## src/rtl/wb_trap_pkg.sv

```systemverilog
// Shared constants for the write-back trap unit:
// CSR addresses, SYSTEM decode fields, cause codes.
package wb_trap_pkg;

    localparam logic [6:0] OPC_SYSTEM = 7'b1110011;

    localparam logic [2:0] F3_PRIV  = 3'b000;
    localparam logic [2:0] F3_RSVD  = 3'b100;

    localparam logic [11:0] IMM_ECALL  = 12'h000;
    localparam logic [11:0] IMM_EBREAK = 12'h001;
    localparam logic [11:0] IMM_MRET   = 12'h302;

    localparam logic [11:0] CSR_MSTATUS   = 12'h300;
    localparam logic [11:0] CSR_MIE       = 12'h304;
    localparam logic [11:0] CSR_MTVEC     = 12'h305;
    localparam logic [11:0] CSR_MSCRATCH  = 12'h340;
    localparam logic [11:0] CSR_MEPC      = 12'h341;
    localparam logic [11:0] CSR_MCAUSE    = 12'h342;
    localparam logic [11:0] CSR_MTVAL     = 12'h343;
    localparam logic [11:0] CSR_MIP       = 12'h344;
    localparam logic [11:0] CSR_MCYCLE    = 12'hB00;
    localparam logic [11:0] CSR_MINSTRET  = 12'hB02;
    localparam logic [11:0] CSR_MCYCLEH   = 12'hB80;
    localparam logic [11:0] CSR_MINSTRETH = 12'hB82;
    localparam logic [11:0] CSR_MHARTID   = 12'hF14;

    localparam int MST_MIE  = 3;
    localparam int MST_MPIE = 7;

    localparam logic [4:0] EXC_IADDR_MIS = 5'd0;
    localparam logic [4:0] EXC_ILLEGAL   = 5'd2;
    localparam logic [4:0] EXC_BREAK     = 5'd3;
    localparam logic [4:0] EXC_LD_MIS    = 5'd4;
    localparam logic [4:0] EXC_ST_MIS    = 5'd6;
    localparam logic [4:0] EXC_ECALL_M   = 5'd11;

    localparam logic [4:0] IRQ_MSI    = 5'd3;
    localparam logic [4:0] IRQ_MTI    = 5'd7;
    localparam logic [4:0] IRQ_MEI    = 5'd11;
    localparam logic [4:0] IRQ_LOCAL0 = 5'd16;

    typedef struct packed {
        logic       irq;
        logic [4:0] code;
    } cause_t;

endpackage

```

## src/rtl/wb_trap_prio.sv

```systemverilog
// Fixed-priority trap selector: request 0 wins,
// returns the cause tagged on the winning request.
module wb_trap_prio
    import wb_trap_pkg::*;
#(
    parameter int N = 4
) (
    input  logic   [N-1:0] req_i,
    input  cause_t [N-1:0] code_i,
    output logic           valid_o,
    output cause_t         cause_o
);

    // scan from lowest priority so the lowest index lands last
    always_comb begin
        valid_o = 1'b0;
        cause_o = '0;
        for (int i = N - 1; i >= 0; i--) begin
            if (req_i[i]) begin
                valid_o = 1'b1;
                cause_o = code_i[i];
            end
        end
    end

endmodule

```

## src/rtl/wb_trap_unit.sv

```systemverilog
// Write-back trap unit: M-mode CSR file, trap
// selection, MRET and redirect/commit generation.
module wb_trap_unit
    import wb_trap_pkg::*;
#(
    parameter int          NUM_LOCAL_IRQ = 4,
    parameter bit          VECTORED_EN   = 1'b1,
    parameter logic [31:0] RESET_MTVEC   = 32'h0000_0000
) (
    input  logic                     clk_i,
    input  logic                     rst_i,
    input  logic                     valid_i,
    input  logic [31:0]              pc_i,
    input  logic [31:0]              instruction_i,
    input  logic [31:0]              mem_addr_i,
    input  logic                     e_illegal_inst_i,
    input  logic                     e_inst_addr_mis_i,
    input  logic                     e_ld_addr_mis_i,
    input  logic                     e_st_addr_mis_i,
    input  logic                     xint_meip_i,
    input  logic                     xint_mtip_i,
    input  logic                     xint_msip_i,
    input  logic [NUM_LOCAL_IRQ-1:0] local_irq_i,
    input  logic [31:0]              csr_wdata_i,
    output logic [31:0]              csr_rdata_o,
    output logic                     commit_o,
    output logic                     redirect_o,
    output logic [31:0]              redirect_pc_o,
    output logic                     trap_o
);

    localparam int NREQ = 9 + NUM_LOCAL_IRQ;
    localparam int XB   = 3 + NUM_LOCAL_IRQ;
    localparam logic [31:0] LIRQ_MASK =
        32'(((64'd1 << NUM_LOCAL_IRQ) - 64'd1) << 16);
    localparam logic [31:0] MIE_MASK = LIRQ_MASK | 32'h0000_0888;
    localparam logic [31:0] MTVEC_MASK =
        VECTORED_EN ? 32'hFFFF_FFFD : 32'hFFFF_FFFC;
    localparam logic [31:0] MTVEC_RST = RESET_MTVEC & MTVEC_MASK;

    logic        st_mie, st_mpie;
    logic [31:0] mie_q, mtvec_q, mscratch_q;
    logic [31:0] mepc_q, mcause_q, mtval_q;
    logic [63:0] mcycle_q, minstret_q;

    logic [6:0]  opcode;
    logic [2:0]  funct3;
    logic [4:0]  zimm;
    logic [11:0] csr_addr;
    logic        is_sys, csr_op, is_ecall, is_ebreak, is_mret;
    logic [31:0] mip_w, mstatus_w, rd_val, src, wr_val, tval;
    logic        addr_ok, ro, wr_req, csr_illegal, csr_we;
    logic        trap, mret_go, any_req, vec;
    logic [31:0] trap_pc;
    logic        unused_rd;

    logic   [NREQ-1:0] req;
    cause_t [NREQ-1:0] req_code;
    cause_t            sel;

    assign opcode    = instruction_i[6:0];
    assign funct3    = instruction_i[14:12];
    assign zimm      = instruction_i[19:15];
    assign csr_addr  = instruction_i[31:20];
    assign unused_rd = ^instruction_i[11:7];

    assign is_sys    = valid_i & (opcode == OPC_SYSTEM);
    assign csr_op    = is_sys & (funct3 != F3_PRIV);
    assign is_ecall  = is_sys & (funct3 == F3_PRIV) & (csr_addr == IMM_ECALL);
    assign is_ebreak = is_sys & (funct3 == F3_PRIV) & (csr_addr == IMM_EBREAK);
    assign is_mret   = is_sys & (funct3 == F3_PRIV) & (csr_addr == IMM_MRET);

    // live interrupt lines and mstatus view
    always_comb begin
        mip_w = '0;
        mip_w[11] = xint_meip_i;
        mip_w[7]  = xint_mtip_i;
        mip_w[3]  = xint_msip_i;
        mip_w[16 +: NUM_LOCAL_IRQ] = local_irq_i;
        mstatus_w = '0;
        mstatus_w[12:11]  = 2'b11;
        mstatus_w[MST_MPIE] = st_mpie;
        mstatus_w[MST_MIE]  = st_mie;
    end

    // CSR read mux with existence / read-only flags
    always_comb begin
        rd_val  = '0;
        addr_ok = 1'b1;
        ro      = 1'b0;
        unique case (csr_addr)
            CSR_MSTATUS:   rd_val = mstatus_w;
            CSR_MIE:       rd_val = mie_q;
            CSR_MTVEC:     rd_val = mtvec_q;
            CSR_MSCRATCH:  rd_val = mscratch_q;
            CSR_MEPC:      rd_val = mepc_q;
            CSR_MCAUSE:    rd_val = mcause_q;
            CSR_MTVAL:     rd_val = mtval_q;
            CSR_MIP:       begin rd_val = mip_w; ro = 1'b1; end
            CSR_MCYCLE:    rd_val = mcycle_q[31:0];
            CSR_MCYCLEH:   rd_val = mcycle_q[63:32];
            CSR_MINSTRET:  rd_val = minstret_q[31:0];
            CSR_MINSTRETH: rd_val = minstret_q[63:32];
            CSR_MHARTID:   ro = 1'b1;
            default:       addr_ok = 1'b0;
        endcase
    end

    assign src    = funct3[2] ? {27'b0, zimm} : csr_wdata_i;
    assign wr_req = csr_op & ((funct3[1:0] == 2'b01) | (zimm != 5'd0));
    assign csr_illegal = csr_op &
        (~addr_ok | (wr_req & ro) | (funct3 == F3_RSVD));

    // RW / set / clear result
    always_comb begin
        unique case (funct3[1:0])
            2'b01:   wr_val = src;
            2'b10:   wr_val = rd_val | src;
            2'b11:   wr_val = rd_val & ~src;
            default: wr_val = rd_val;
        endcase
    end

    // trap requests, index 0 = highest priority
    always_comb begin
        req      = '0;
        req_code = '0;
        req[0] = mip_w[11] & mie_q[11] & st_mie;
        req[1] = mip_w[3]  & mie_q[3]  & st_mie;
        req[2] = mip_w[7]  & mie_q[7]  & st_mie;
        req_code[0] = cause_t'{irq: 1'b1, code: IRQ_MEI};
        req_code[1] = cause_t'{irq: 1'b1, code: IRQ_MSI};
        req_code[2] = cause_t'{irq: 1'b1, code: IRQ_MTI};
        for (int i = 0; i < NUM_LOCAL_IRQ; i++) begin
            req[3+i] = mip_w[16+i] & mie_q[16+i] & st_mie;
            req_code[3+i] =
                cause_t'{irq: 1'b1, code: IRQ_LOCAL0 + 5'(i)};
        end
        req[XB]   = e_inst_addr_mis_i;
        req[XB+1] = e_illegal_inst_i | csr_illegal;
        req[XB+2] = is_ebreak;
        req[XB+3] = is_ecall;
        req[XB+4] = e_ld_addr_mis_i;
        req[XB+5] = e_st_addr_mis_i;
        req_code[XB]   = cause_t'{irq: 1'b0, code: EXC_IADDR_MIS};
        req_code[XB+1] = cause_t'{irq: 1'b0, code: EXC_ILLEGAL};
        req_code[XB+2] = cause_t'{irq: 1'b0, code: EXC_BREAK};
        req_code[XB+3] = cause_t'{irq: 1'b0, code: EXC_ECALL_M};
        req_code[XB+4] = cause_t'{irq: 1'b0, code: EXC_LD_MIS};
        req_code[XB+5] = cause_t'{irq: 1'b0, code: EXC_ST_MIS};
    end

    wb_trap_prio #(.N(NREQ)) u_prio (
        .req_i   (req),
        .code_i  (req_code),
        .valid_o (any_req),
        .cause_o (sel)
    );

    assign trap    = valid_i & any_req;
    assign mret_go = is_mret & ~trap;
    assign csr_we  = wr_req & addr_ok & ~ro & ~trap;
    assign vec     = VECTORED_EN & mtvec_q[0] & sel.irq;
    assign trap_pc = {mtvec_q[31:2], 2'b00} +
        (vec ? {25'b0, sel.code, 2'b00} : 32'h0);

    // mtval source for the selected cause
    always_comb begin
        tval = '0;
        if (!sel.irq) begin
            unique case (sel.code)
                EXC_IADDR_MIS,
                EXC_BREAK:   tval = pc_i;
                EXC_ILLEGAL: tval = instruction_i;
                EXC_LD_MIS,
                EXC_ST_MIS:  tval = mem_addr_i;
                default:     tval = '0;
            endcase
        end
    end

    assign trap_o      = ~rst_i & trap;
    assign redirect_o  = ~rst_i & (trap | mret_go);
    assign commit_o    = ~rst_i & valid_i & ~trap;
    assign csr_rdata_o = (~rst_i & csr_op) ? rd_val : 32'h0;
    assign redirect_pc_o = rst_i   ? 32'h0 :
                           trap    ? trap_pc :
                           mret_go ? mepc_q : 32'h0;

    // trap entry, MRET stacking and CSR writes
    always_ff @(posedge clk_i or posedge rst_i) begin
        if (rst_i) begin
            st_mie     <= 1'b0;
            st_mpie    <= 1'b0;
            mie_q      <= '0;
            mtvec_q    <= MTVEC_RST;
            mscratch_q <= '0;
            mepc_q     <= '0;
            mcause_q   <= '0;
            mtval_q    <= '0;
        end else if (trap) begin
            mepc_q   <= {pc_i[31:2], 2'b00};
            mcause_q <= {sel.irq, 26'b0, sel.code};
            mtval_q  <= tval;
            st_mpie  <= st_mie;
            st_mie   <= 1'b0;
        end else if (mret_go) begin
            st_mie  <= st_mpie;
            st_mpie <= 1'b1;
        end else if (csr_we) begin
            unique case (csr_addr)
                CSR_MSTATUS: begin
                    st_mie  <= wr_val[MST_MIE];
                    st_mpie <= wr_val[MST_MPIE];
                end
                CSR_MIE:      mie_q      <= wr_val & MIE_MASK;
                CSR_MTVEC:    mtvec_q    <= wr_val & MTVEC_MASK;
                CSR_MSCRATCH: mscratch_q <= wr_val;
                CSR_MEPC:     mepc_q     <= {wr_val[31:2], 2'b00};
                CSR_MCAUSE:   mcause_q   <= wr_val;
                CSR_MTVAL:    mtval_q    <= wr_val;
                default:      ;
            endcase
        end
    end

    // 64-bit counters; a half write replaces the increment
    always_ff @(posedge clk_i or posedge rst_i) begin
        if (rst_i) begin
            mcycle_q   <= '0;
            minstret_q <= '0;
        end else begin
            if (csr_we && csr_addr == CSR_MCYCLE)
                mcycle_q <= {mcycle_q[63:32], wr_val};
            else if (csr_we && csr_addr == CSR_MCYCLEH)
                mcycle_q <= {wr_val, mcycle_q[31:0]};
            else
                mcycle_q <= mcycle_q + 64'd1;
            if (csr_we && csr_addr == CSR_MINSTRET)
                minstret_q <= {minstret_q[63:32], wr_val};
            else if (csr_we && csr_addr == CSR_MINSTRETH)
                minstret_q <= {wr_val, minstret_q[31:0]};
            else if (valid_i && !trap)
                minstret_q <= minstret_q + 64'd1;
        end
    end

endmodule

```

## config.mk

```make
export PLATFORM = ihp-sg13g2
export DESIGN_NAME = wb_trap_unit
export DESIGN_NICKNAME = d
export VERILOG_FILES = /design/src/rtl/wb_trap_pkg.sv /design/src/rtl/wb_trap_prio.sv /design/src/rtl/wb_trap_unit.sv
export SDC_FILE = /design/constraint.sdc
export NUM_CORES = 1
export LEC_CHECK = 0
export CAP_MARGIN = 30
export CORE_UTILIZATION = 37
export CTS_BUF_LIST = sg13g2_buf_8
export DETAILED_ROUTE_END_ITERATION = 16
export DONT_BUFFER_PORTS = 1
export PLACE_DENSITY = 0.65
export SETUP_SLACK_MARGIN = 0.3
export SYNTH_ARGS = -nofsm -noshare
export SYNTH_HDL_FRONTEND = slang
export SYNTH_SLANG_ARGS = --single-unit
```

## constraint.sdc

```tcl
create_clock -name clk_i -period 7.4 [get_ports clk_i]
set_input_delay 1.11 -clock clk_i [delete_from_list [all_inputs] [get_ports clk_i]]
set_output_delay 1.11 -clock clk_i [all_outputs]
set_load 0.005 [all_outputs]
```

==> impl_metrics.csv, run 1 <==
group,metric,value,unit
status,status,"finished clean",
setup_path,worstPathMaxFanout,8,
clocking,htreeDepth,3,
timing,layout_worst_path_cycle_share,62.8,%
detailed_routing,dr_wl_metal3,68800,um
setup_path,cp-end-kind,"primary output",
timing,relSlewSlack,63.5,%
timing,layout_min_cycle_time,4640,ps
setup_path,cp.arrival,3530,ps
floorplan,taps,0,
floorplan,die_area,0.146,mm^2
detailed_routing,wire_per_inst,46.7,um
timing,grt_setup_unrepaired,"no",
grt,grt_pass1_vias,23858,
setup_path,start_kind,"input pin",
layout,diodes,0,
detailed_routing,metal4_length,15200,um
place,dp_hpwl,119000,um
floorplan,core_region_area,0.119,mm^2
synth,syn_area,0.0447,mm^2
setup_path,required,6290,ps
grt,grt_pass1_wl,205000,um
clocking,path_clk_slew,30,ps
synth,avgSynthCellArea,13.7,um^2
timing,drv_fanout,0,
power,power_frac_comb,11.1,%
detailed_routing,viasPerCell,8.31,
floorplan,die_h,383,um
floorplan,die_w,383,um
power,power_frac_clock,25.9,%
layout,design_area,0.0431,mm^2
power,power_density,85.1,mW/mm^2
detailed_routing,vias,26114,
synth,yosysTopAreaCellShare,32.2,%
power,p_leak,4.90,uW
power,seq_power_share,63.0,%
synth,syn_inst,3252,
synth,yosysSeqAreaShare,32.2,%
clocking,root_buffer,"buf_8",
synth,yosysTopAreaCell,"dfrbpq_1",
clocking,cts_buffers,46,
detailed_routing,postRouteAntennaNets,0,
power,internal-power,2860,uW
grt,grt_max_degree,93,
timing,max_freq,215,MHz
clocking,cts.sink_count,294,
grt,grtUsageTotal,12.5,%
floorplan,start_util,37.4,%
synth,ys_ff_latch,294,
synth,yosysWarnings,1,
layout,drive_above_1_share,2.51,%
run,maxCapViolations,0,
power,p_switching,808,uW
synth,synth_cell_type_count,38,
detailed_routing,dr.pass1.iters,5,
clocking,cts_setup_buffers,0,
grt,antenna_found_initial,0,
detailed_routing,drt-initial-drc-count,3218,
layout,final_cell_mix,"o21ai_1 (369), buf_1 (340), dfrbpq_1 (294)",
timing,worst_pin_slew,915,ps
clocking,clock_latency,330,ps
detailed_routing,metal2_length,61700,um
timing,finClkSkew,18.7,ps
detailed_routing,routed_wirelength,147000,um
place,placed_area,0.0420,mm^2
setup_path,rrSetupSlack,4020,ps
clocking,cts_hold_buf,0,
synth,synth_area_leaders,"dfrbpq_1 (32%), o21ai_1 (7.5%), mux2_1 (6.1%)",
power,ir_drop,3.13,mV
clocking,clock_path_buffers,3,
timing,final.setup.tns,0,ps
layout,final_common_cell,"o21ai_1",
clocking,cts_tree,"done",
layout,nets,3284,
setup_path,critPathKind,"input pin to primary output",
synth,yosys_most_used_dff,"dfrbpq_1",
timing,finalHoldViolCount,0,
worst_hold_path,hp-class,"flop to flop",
place,io_buffers,0,
place,place_congestion,0.598,
timing,slew_viol_final,0,
grt,gr-total-overflow,0,
detailed_routing,drc,0,
timing,setup_viol,0,
floorplan,ios,209,
floorplan,rows,91,
clocking,ctsResizeCount,0,
power,switching_share,22.0,%
layout,synthToLayoutAreaGrowth,-3.44,%
## state kept, by name, summed over array words and instances (netlist names)
signal and flops:
mcycle_q 64, minstret_q 64, mcause_q 32, mscratch_q 32
mtval_q 32, mtvec_q 31, mepc_q 30, mie_q 7
st_mie 1, st_mpie 1
## cell type report
type	instances	area [um^2]
sequential	294	14400
fill	7881	76200
inverter	105	577
clock inverter	1	7.26
timing repair buffer	340	2470
clock buffer	49	1160
multi-input combinational	2353	24500
tie	2	14.5
## cells in the mapped netlist, types with 55 or more instances
| master | number |
|---|---|
| a21o_1 | 66 |
| a21oi_1 | 226 |
| a221oi_1 | 82 |
| a22oi_1 | 146 |
| and2_1 | 132 |
| and3_1 | 116 |
| and4_1 | 60 |
| buf_1 | 202 |
| buf_2 | 186 |
| buf_4 | 75 |
| dfrbpq_1 | 294 |
| inv_1 | 103 |
| mux2_1 | 149 |
| nand2_1 | 266 |
| nand3_1 | 212 |
| nand4_1 | 115 |
| nor2_1 | 105 |
| nor3_1 | 55 |
| o21ai_1 | 369 |
## worst max-delay path, stage by stage
cell and delay, ps:
a22oi_1 180, o21ai_1 390, or2_1 170, a22oi_1 140, a221oi_1 740, nand4_1 480, or4_1 260, nand4_1 60
## logic make-up (layout without fill, tap and decap cells)
logic type,Yosys count,count (layout),share of synthesized area (%)
flops,294,294,32.2
compound gates,893,893,20.3
simple gates,1283,1283,27.6
other cells,1,2,0.0162
mux,149,149,6.05
buf+inv,604,495,12.9
xor+xnor,28,28,0.910
## metrics by stage
stage | cells | setup slack (ps) | hold WS (ps) | utilization (%) | power, uW
2_1_floorplan | 3253 | 2200 | 262 | - | 2620
4_1_cts | 3144 | 2840 | 286 | 36.1 | 3640
3_5_place_dp | 3094 | 2850 | 275 | 35.2 | 2730
6_report | 3144 | 2760 | 285 | 36.1 | 3670
3_3_place_gp | 3094 | 2890 | 271 | 35.2 | 2720
5_1_grt | 3144 | 2570 | 297 | 36.1 | 3740
## final timing paths
check | start | endpoint | depth (start not counted)
setup / recovery | xint_meip_i | redirect_pc_o[29] | 8
hold / removal | mscratch_q[28] | mscratch_q[28] | 2
setup reg to reg | mie_q[11] | mcycle_q[39] | 14
hold reg to reg | mscratch_q[28] | mscratch_q[28] | 2
max in group asynchronous | rst_i | minstret_q[37] | 8
min in group asynchronous | rst_i | mcause_q[7] | 2
## power groups by stage
stage               clock network [uW]  logic, uW  registers, uW
floorplan                            0        325           2290
global placement                     0        392           2330
detailed placement                   0        397           2330
CTS                                930        398           2310
global route                       987        440           2320
finish                             949        409           2310
## layer usage
layer	track usage [%]	vias to the layer above	part of all wire (%)
Metal1	-	11537	-
Metal2	28.2	12605	42
Metal3	21.3	1853	47
Metal4	1.25	119	10
Metal5	0.0740	-	0.69
(Power assumes the default switching activity.)
==> run 2: changes to the inputs <==
ABC_AREA = 1   (was default)
PLACE_DENSITY = 0.66   (was 0.65)
clock period = 3.8 ns   (was 7.4 ns; I/O delays follow)
==> impl_metrics.csv, run 2 <==
group,metric,value,unit
status,status,"complete, but fails checks",
status,violations,"setup timing",
layout,drive_above_1_share,15.4,%
place,io_buffers,0,
detailed_routing,viasPerCell,7.01,
layout,synthToLayoutAreaGrowth,22.9,%
timing,slew_viol_final,0,
timing,grt_setup_unrepaired,"yes",
timing,finClkSkew,18.7,ps
synth,synth_area_leaders,"dfrbpq_1 (40%), nand2_1 (8.5%), a21oi_1 (6.8%)",
clocking,cts.sink_count,294,
clocking,cts_buffers,46,
setup_path,critPathKind,"flop to flop",
layout,design_area,0.0444,mm^2
layout,reg_top3,"mcycle_q: 64 flops, minstret_q: 64 flops",
grt,grt_max_degree,36,
setup_path,start_kind,"flop",
timing,final.setup.worst_slack,-843,ps
setup_path,cp-end-kind,"flop",
timing,layout_min_cycle_time,4640,ps
place,place_ws,-225,ps
clocking,clock_path_buffers,3,
grt,gr-total-overflow,0,
clocking,clock_latency,320,ps
synth,yosys_most_used_dff,"dfrbpq_1",
power,p_leak,3.51,uW
synth,yosysTopAreaCellShare,39.9,%
setup_path,required,3980,ps
detailed_routing,routed_wirelength,129000,um
timing,max_freq,215,MHz
setup_path,critical-path-top-delay-family,"buffers and inverters",
synth,synth.most_common_cell,"nand2_1",
timing,finalHoldViolCount,0,
layout,nets,3702,
layout,final_cell_mix,"buf_1 (719), nand2_1 (362), inv_1 (318)",
synth,yosysWarnings,1,
synth,netlist_top_cells_count,"nand2_1 (421), inv_1 (337), dfrbpq_1 (294)",
clocking,path_clk_slew,40,ps
clocking,cts_hold_buf,0,
run,maxCapViolations,0,
clocking,htreeDepth,3,
floorplan,die_area,0.121,mm^2
setup_path,crit_top_cell,"buf_1",
detailed_routing,dr.pass1.iters,5,
detailed_routing,postRouteAntennaNets,0,
grt,grtUsageTotal,13.0,%
detailed_routing,drc,0,
layout,diodes,0,
clocking,root_buffer,"buf_8",
place,post-place-cells,2996,
layout,final_core_util,45.9,%
power,ir_drop,6.48,mV
timing,relSlewSlack,75.5,%
floorplan,rows,82,
floorplan,ios,209,
floorplan,die_w,347,um
detailed_routing,wire_per_inst,36.3,um
timing,worst_pin_slew,613,ps
setup_path,worstPathMaxFanout,2,
timing,layout_worst_path_cycle_share,122,%
floorplan,start_util,37.4,%
place,dp_hpwl,95700,um
setup_path,cp.arrival,4830,ps
timing,drv_fanout,0,
place,placed_area,0.0375,mm^2
setup_path,slowest_stage,"dfrbpq_2",
synth,yosysSeqAreaShare,39.9,%
detailed_routing,vias,24969,
synth,ys_ff_latch,294,
clocking,cts_tree,"done",
floorplan,core_region_area,0.0967,mm^2
synth,avgSynthCellArea,12.9,um^2
floorplan,taps,0,
worst_hold_path,hp-class,"flop to flop",
grt,grt_pass1_vias,22538,
grt,antenna_found_initial,0,
layout,fillerInstances,5857,
timing,setup_viol,65,
synth,yosysTopAreaCell,"dfrbpq_1",
timing,final.setup.tns,-25970,ps
setup_path,slowest_delay,190,ps
setup_path,cp.buffers_inverters,50,
floorplan,die_h,347,um
synth,syn_inst,2809,
detailed_routing,drt-initial-drc-count,2809,
layout,finalNonFillerCells,3562,
setup_path,rrSetupSlack,-840,ps
layout,final_common_cell,"buf_1",
synth,syn_area,0.0361,mm^2
place,place_congestion,0.561,
synth,synth_cell_type_count,37,
power,power_density,178,mW/mm^2
grt,grt_pass1_wl,178000,um
[run 2: per-stage QoR]
stage          total power, uW  hold WS, ps
2_1_floorplan             5230          268
3_3_place_gp              5500          278
3_5_place_dp              5510          281
4_1_cts                   7460          292
5_1_grt                   8080          306
6_report                  7910          291
[run 2: timing repair]
item / 4_1_cts / 5_1_grt
pin swaps: 51 / 104
setup endpoints to repair: 50 / 325
gates resized for setup: 66 / 346
setup buffers: 385 / 131
[run 2: worst min-delay path, cell delays in order (launching register included)]
cell	delay, ps
dfrbpq_1	180
nand2_1	40
o21ai_1	40
[run 2: worst paths after layout]
path,from,to,cells after the start
max,minstret_q[2],minstret_q[7],58
min,mscratch_q[16],mscratch_q[16],2
max reg2reg,minstret_q[2],minstret_q[7],58
min reg2reg,mscratch_q[16],mscratch_q[16],2
max in group asynchronous,rst_i,mcycle_q[44],6
min in group asynchronous,rst_i,mie_q[16],1
[run 2: area by class of cell]
class / count / area, um^2 / share of cell area (%)
clock buffers: 49 / 1160 / 2.60
multi-input cells: 1919 / 18400 / 41.5
clock inverters: 1 / 7.26 / 0.0163
tie cells: 2 / 14.5 / 0.0327
repair buffers: 946 / 8390 / 18.9
inverters: 351 / 2000 / 4.50
flip-flops and latches: 294 / 14400 / 32.4
[run 2: logic make-up after synthesis]
kind of cell	Yosys count	synth area share, %
multiplexers	27	1.36
AO/OA/AOI/OAI	783	21.4
flip-flops	294	39.9
XOR/XNOR	44	1.77
buffers and inverters	595	11.0
AND/OR/NAND/NOR	1065	24.6
other	1	0.0201
[run 2: where the power goes]
group / internal (uW) / switching, uW
logic: 660 / 771
clock network: 953 / 860
registers: 4470 / 191
[run 2: per-layer routing]
layer   global-route usage [%]  routed length (um)  up-vias
Metal1                       -                   -    11151
Metal2                    29.6               55100    11637
Metal3                    20.7               55300     2047
Metal4                    2.72               17900      134
Metal5                   0.183                1200        -
==> run 3: changes to the inputs <==
CORE_MARGIN = 20   (was default)
==> impl_metrics.csv, run 3 (same netlist as run 2, synthesis figures left out) <==
group,metric,value,unit
floorplan,die_area,0.124,mm^2
power,design_power_total,7560,uW
setup_path,start_kind,"input pin",
setup_path,cp-end-kind,"flop",
timing,final.setup.tns,-17810,ps
setup_path,worstPathMaxFanout,3,
layout,synthToLayoutAreaGrowth,20.2,%
timing,slew_viol_final,0,
detailed_routing,wire_per_inst,37.5,um
grt,gr-total-overflow,0,
floorplan,start_util,37.8,%
power,switching_share,22.5,%
timing,finalHoldViolCount,0,
power,power_frac_clock,24.1,%
place,place_congestion,0.601,
place,dp_hpwl,97700,um
detailed_routing,vias,23728,
floorplan,rows,81,
power,seq_power_share,61.8,%
timing,final.setup.worst_slack,-416,ps
clocking,clock_path_buffers,3,
layout,final_core_util,45.5,%
setup_path,cp.arrival,4400,ps
clocking,htreeDepth,3,
power,internal-power,5860,uW
timing,setup_viol,176,
detailed_routing,drt-initial-drc-count,2300,
clocking,root_buffer,"buf_8",
power,p_leak,3.49,uW
timing,max_freq,237,MHz
layout,reg_top3,"mcycle_q: 64 flops, minstret_q: 64 flops",
setup_path,crit_top_cell,"buf_1",
detailed_routing,top_layer_used,"Metal5",
detailed_routing,postRouteAntennaNets,0,
timing,finClkSkew,17.8,ps
setup_path,slowest_stage,"a221oi_1",
clocking,cts.sink_count,294,
timing,drv_fanout,0,
detailed_routing,metal2_length,51500,um
detailed_routing,dr.pass1.iters,5,
status,status,"complete, but fails checks",
detailed_routing,routed_wirelength,126000,um
detailed_routing,viasPerCell,7.06,
grt,grt_max_degree,36,
setup_path,required,3980,ps
worst_hold_path,hp-class,"flop to flop",
timing,grt_setup_unrepaired,"yes",
floorplan,ios,209,
layout,final_cell_mix,"buf_1 (574), nand2_1 (350), inv_1 (320)",
detailed_routing,metal4_length,12000,um
place,io_buffers,0,
floorplan,taps,0,
floorplan,core_region_area,0.0955,mm^2
clocking,path_clk_slew,40,ps
clocking,cts_buffers,46,
floorplan,die_h,352,um
layout,fillerInstances,5815,
timing,layout_worst_path_cycle_share,111,%
layout,drive_above_1_share,15.0,%
grt,grt_pass1_wl,172000,um
detailed_routing,drc,0,
clocking,cts_tree,"done",
clocking,clock_latency,310,ps
power,power_frac_comb,14.1,%
timing,worst_pin_slew,610,ps
status,violations,"setup timing",
setup_path,slowest_delay,120,ps
grt,antenna_found_initial,2,
layout,nets,3496,
timing,hold_ws,298,ps
setup_path,critPathKind,"input pin to flop",
power,power_density,174,mW/mm^2
layout,final_common_cell,"buf_1",
grt,grt_pass1_vias,21563,
timing,layout_min_cycle_time,4220,ps
floorplan,die_w,352,um
power,p_switching,1700,uW
detailed_routing,dr_wl_metal3,61000,um
power,ir_drop,13.8,mV
run,maxCapViolations,0,
grt,grtUsageTotal,12.5,%
timing,relSlewSlack,75.7,%
-- run 3: final cells by class --
cell class	instances	area, um^2	share of cell area [%]
Tie cell	2	14.5	0.0334
Antenna cell	2	10.9	0.0251
Sequential cell	294	14400	33.2
Timing Repair Buffer	740	7290	16.8
Inverter	351	2040	4.69
Clock buffer	49	1160	2.66
Multi-Input combinational cell	1919	18500	42.6
Clock inverter	2	10.9	0.0251
-- run 3: per-layer routing --
metal   vias to the layer above  global-route usage, %
Metal4                      104                   1.13
Metal3                     1579                   22.4
Metal1                    10742                      -
Metal2                    11303                   26.5
Metal5                        -                  0.174
-- run 3: final timing paths --
path / from / end / slack (ps) / cells after the start
setup / recovery: instruction_i[25] / mcycle_q[1] / -420 / 54
hold / removal: mscratch_q[26] / mscratch_q[26] / 300 / 2
setup reg to reg: minstret_q[0] / minstret_q[30] / -240 / 45
hold reg to reg: mscratch_q[26] / mscratch_q[26] / 300 / 2
max in group asynchronous: rst_i / minstret_q[11] / 2250 / 5
min in group asynchronous: rst_i / mscratch_q[31] / 620 / 2
-- run 3: repair_timing --
action | CTS | global route
hold buffers | 0 | 0
setup buffers | 182 | 136
resized for setup | 69 | 371
setup endpoints to repair | 49 | 227
pin swaps | 41 | 178
-- run 3: through the flow --
| step | cells | setup WS [ps] | instance area [um^2] |
|---|---|---|---|
| final | 3359 | -416 | 43400 |
| after global routing | 3359 | -613 | 43400 |
| after CTS | 3221 | -85.8 | 40100 |
| after detailed placement | 2988 | -199 | 37300 |
| after global placement | 2988 | -91.4 | 37300 |
| after floorplan | 2810 | -0.519 | 36200 |
-- run 3: power by group through the flow --
stage	registers (uW)	clock network (uW)	logic, uW
3_5_place_dp	4700	0	813
5_1_grt	4680	1910	1140
3_3_place_gp	4700	0	801
6_report	4670	1820	1070
4_1_cts	4660	1790	902
2_1_floorplan	4600	0	627
-- run 3: critical path: cells and delay by family --
| kind | cells | cell delay (ps) |
|---|---|---|
| compound gates | 3 | 220 |
| simple gates | 5 | 380 |
| buf+inv | 46 | 3230 |
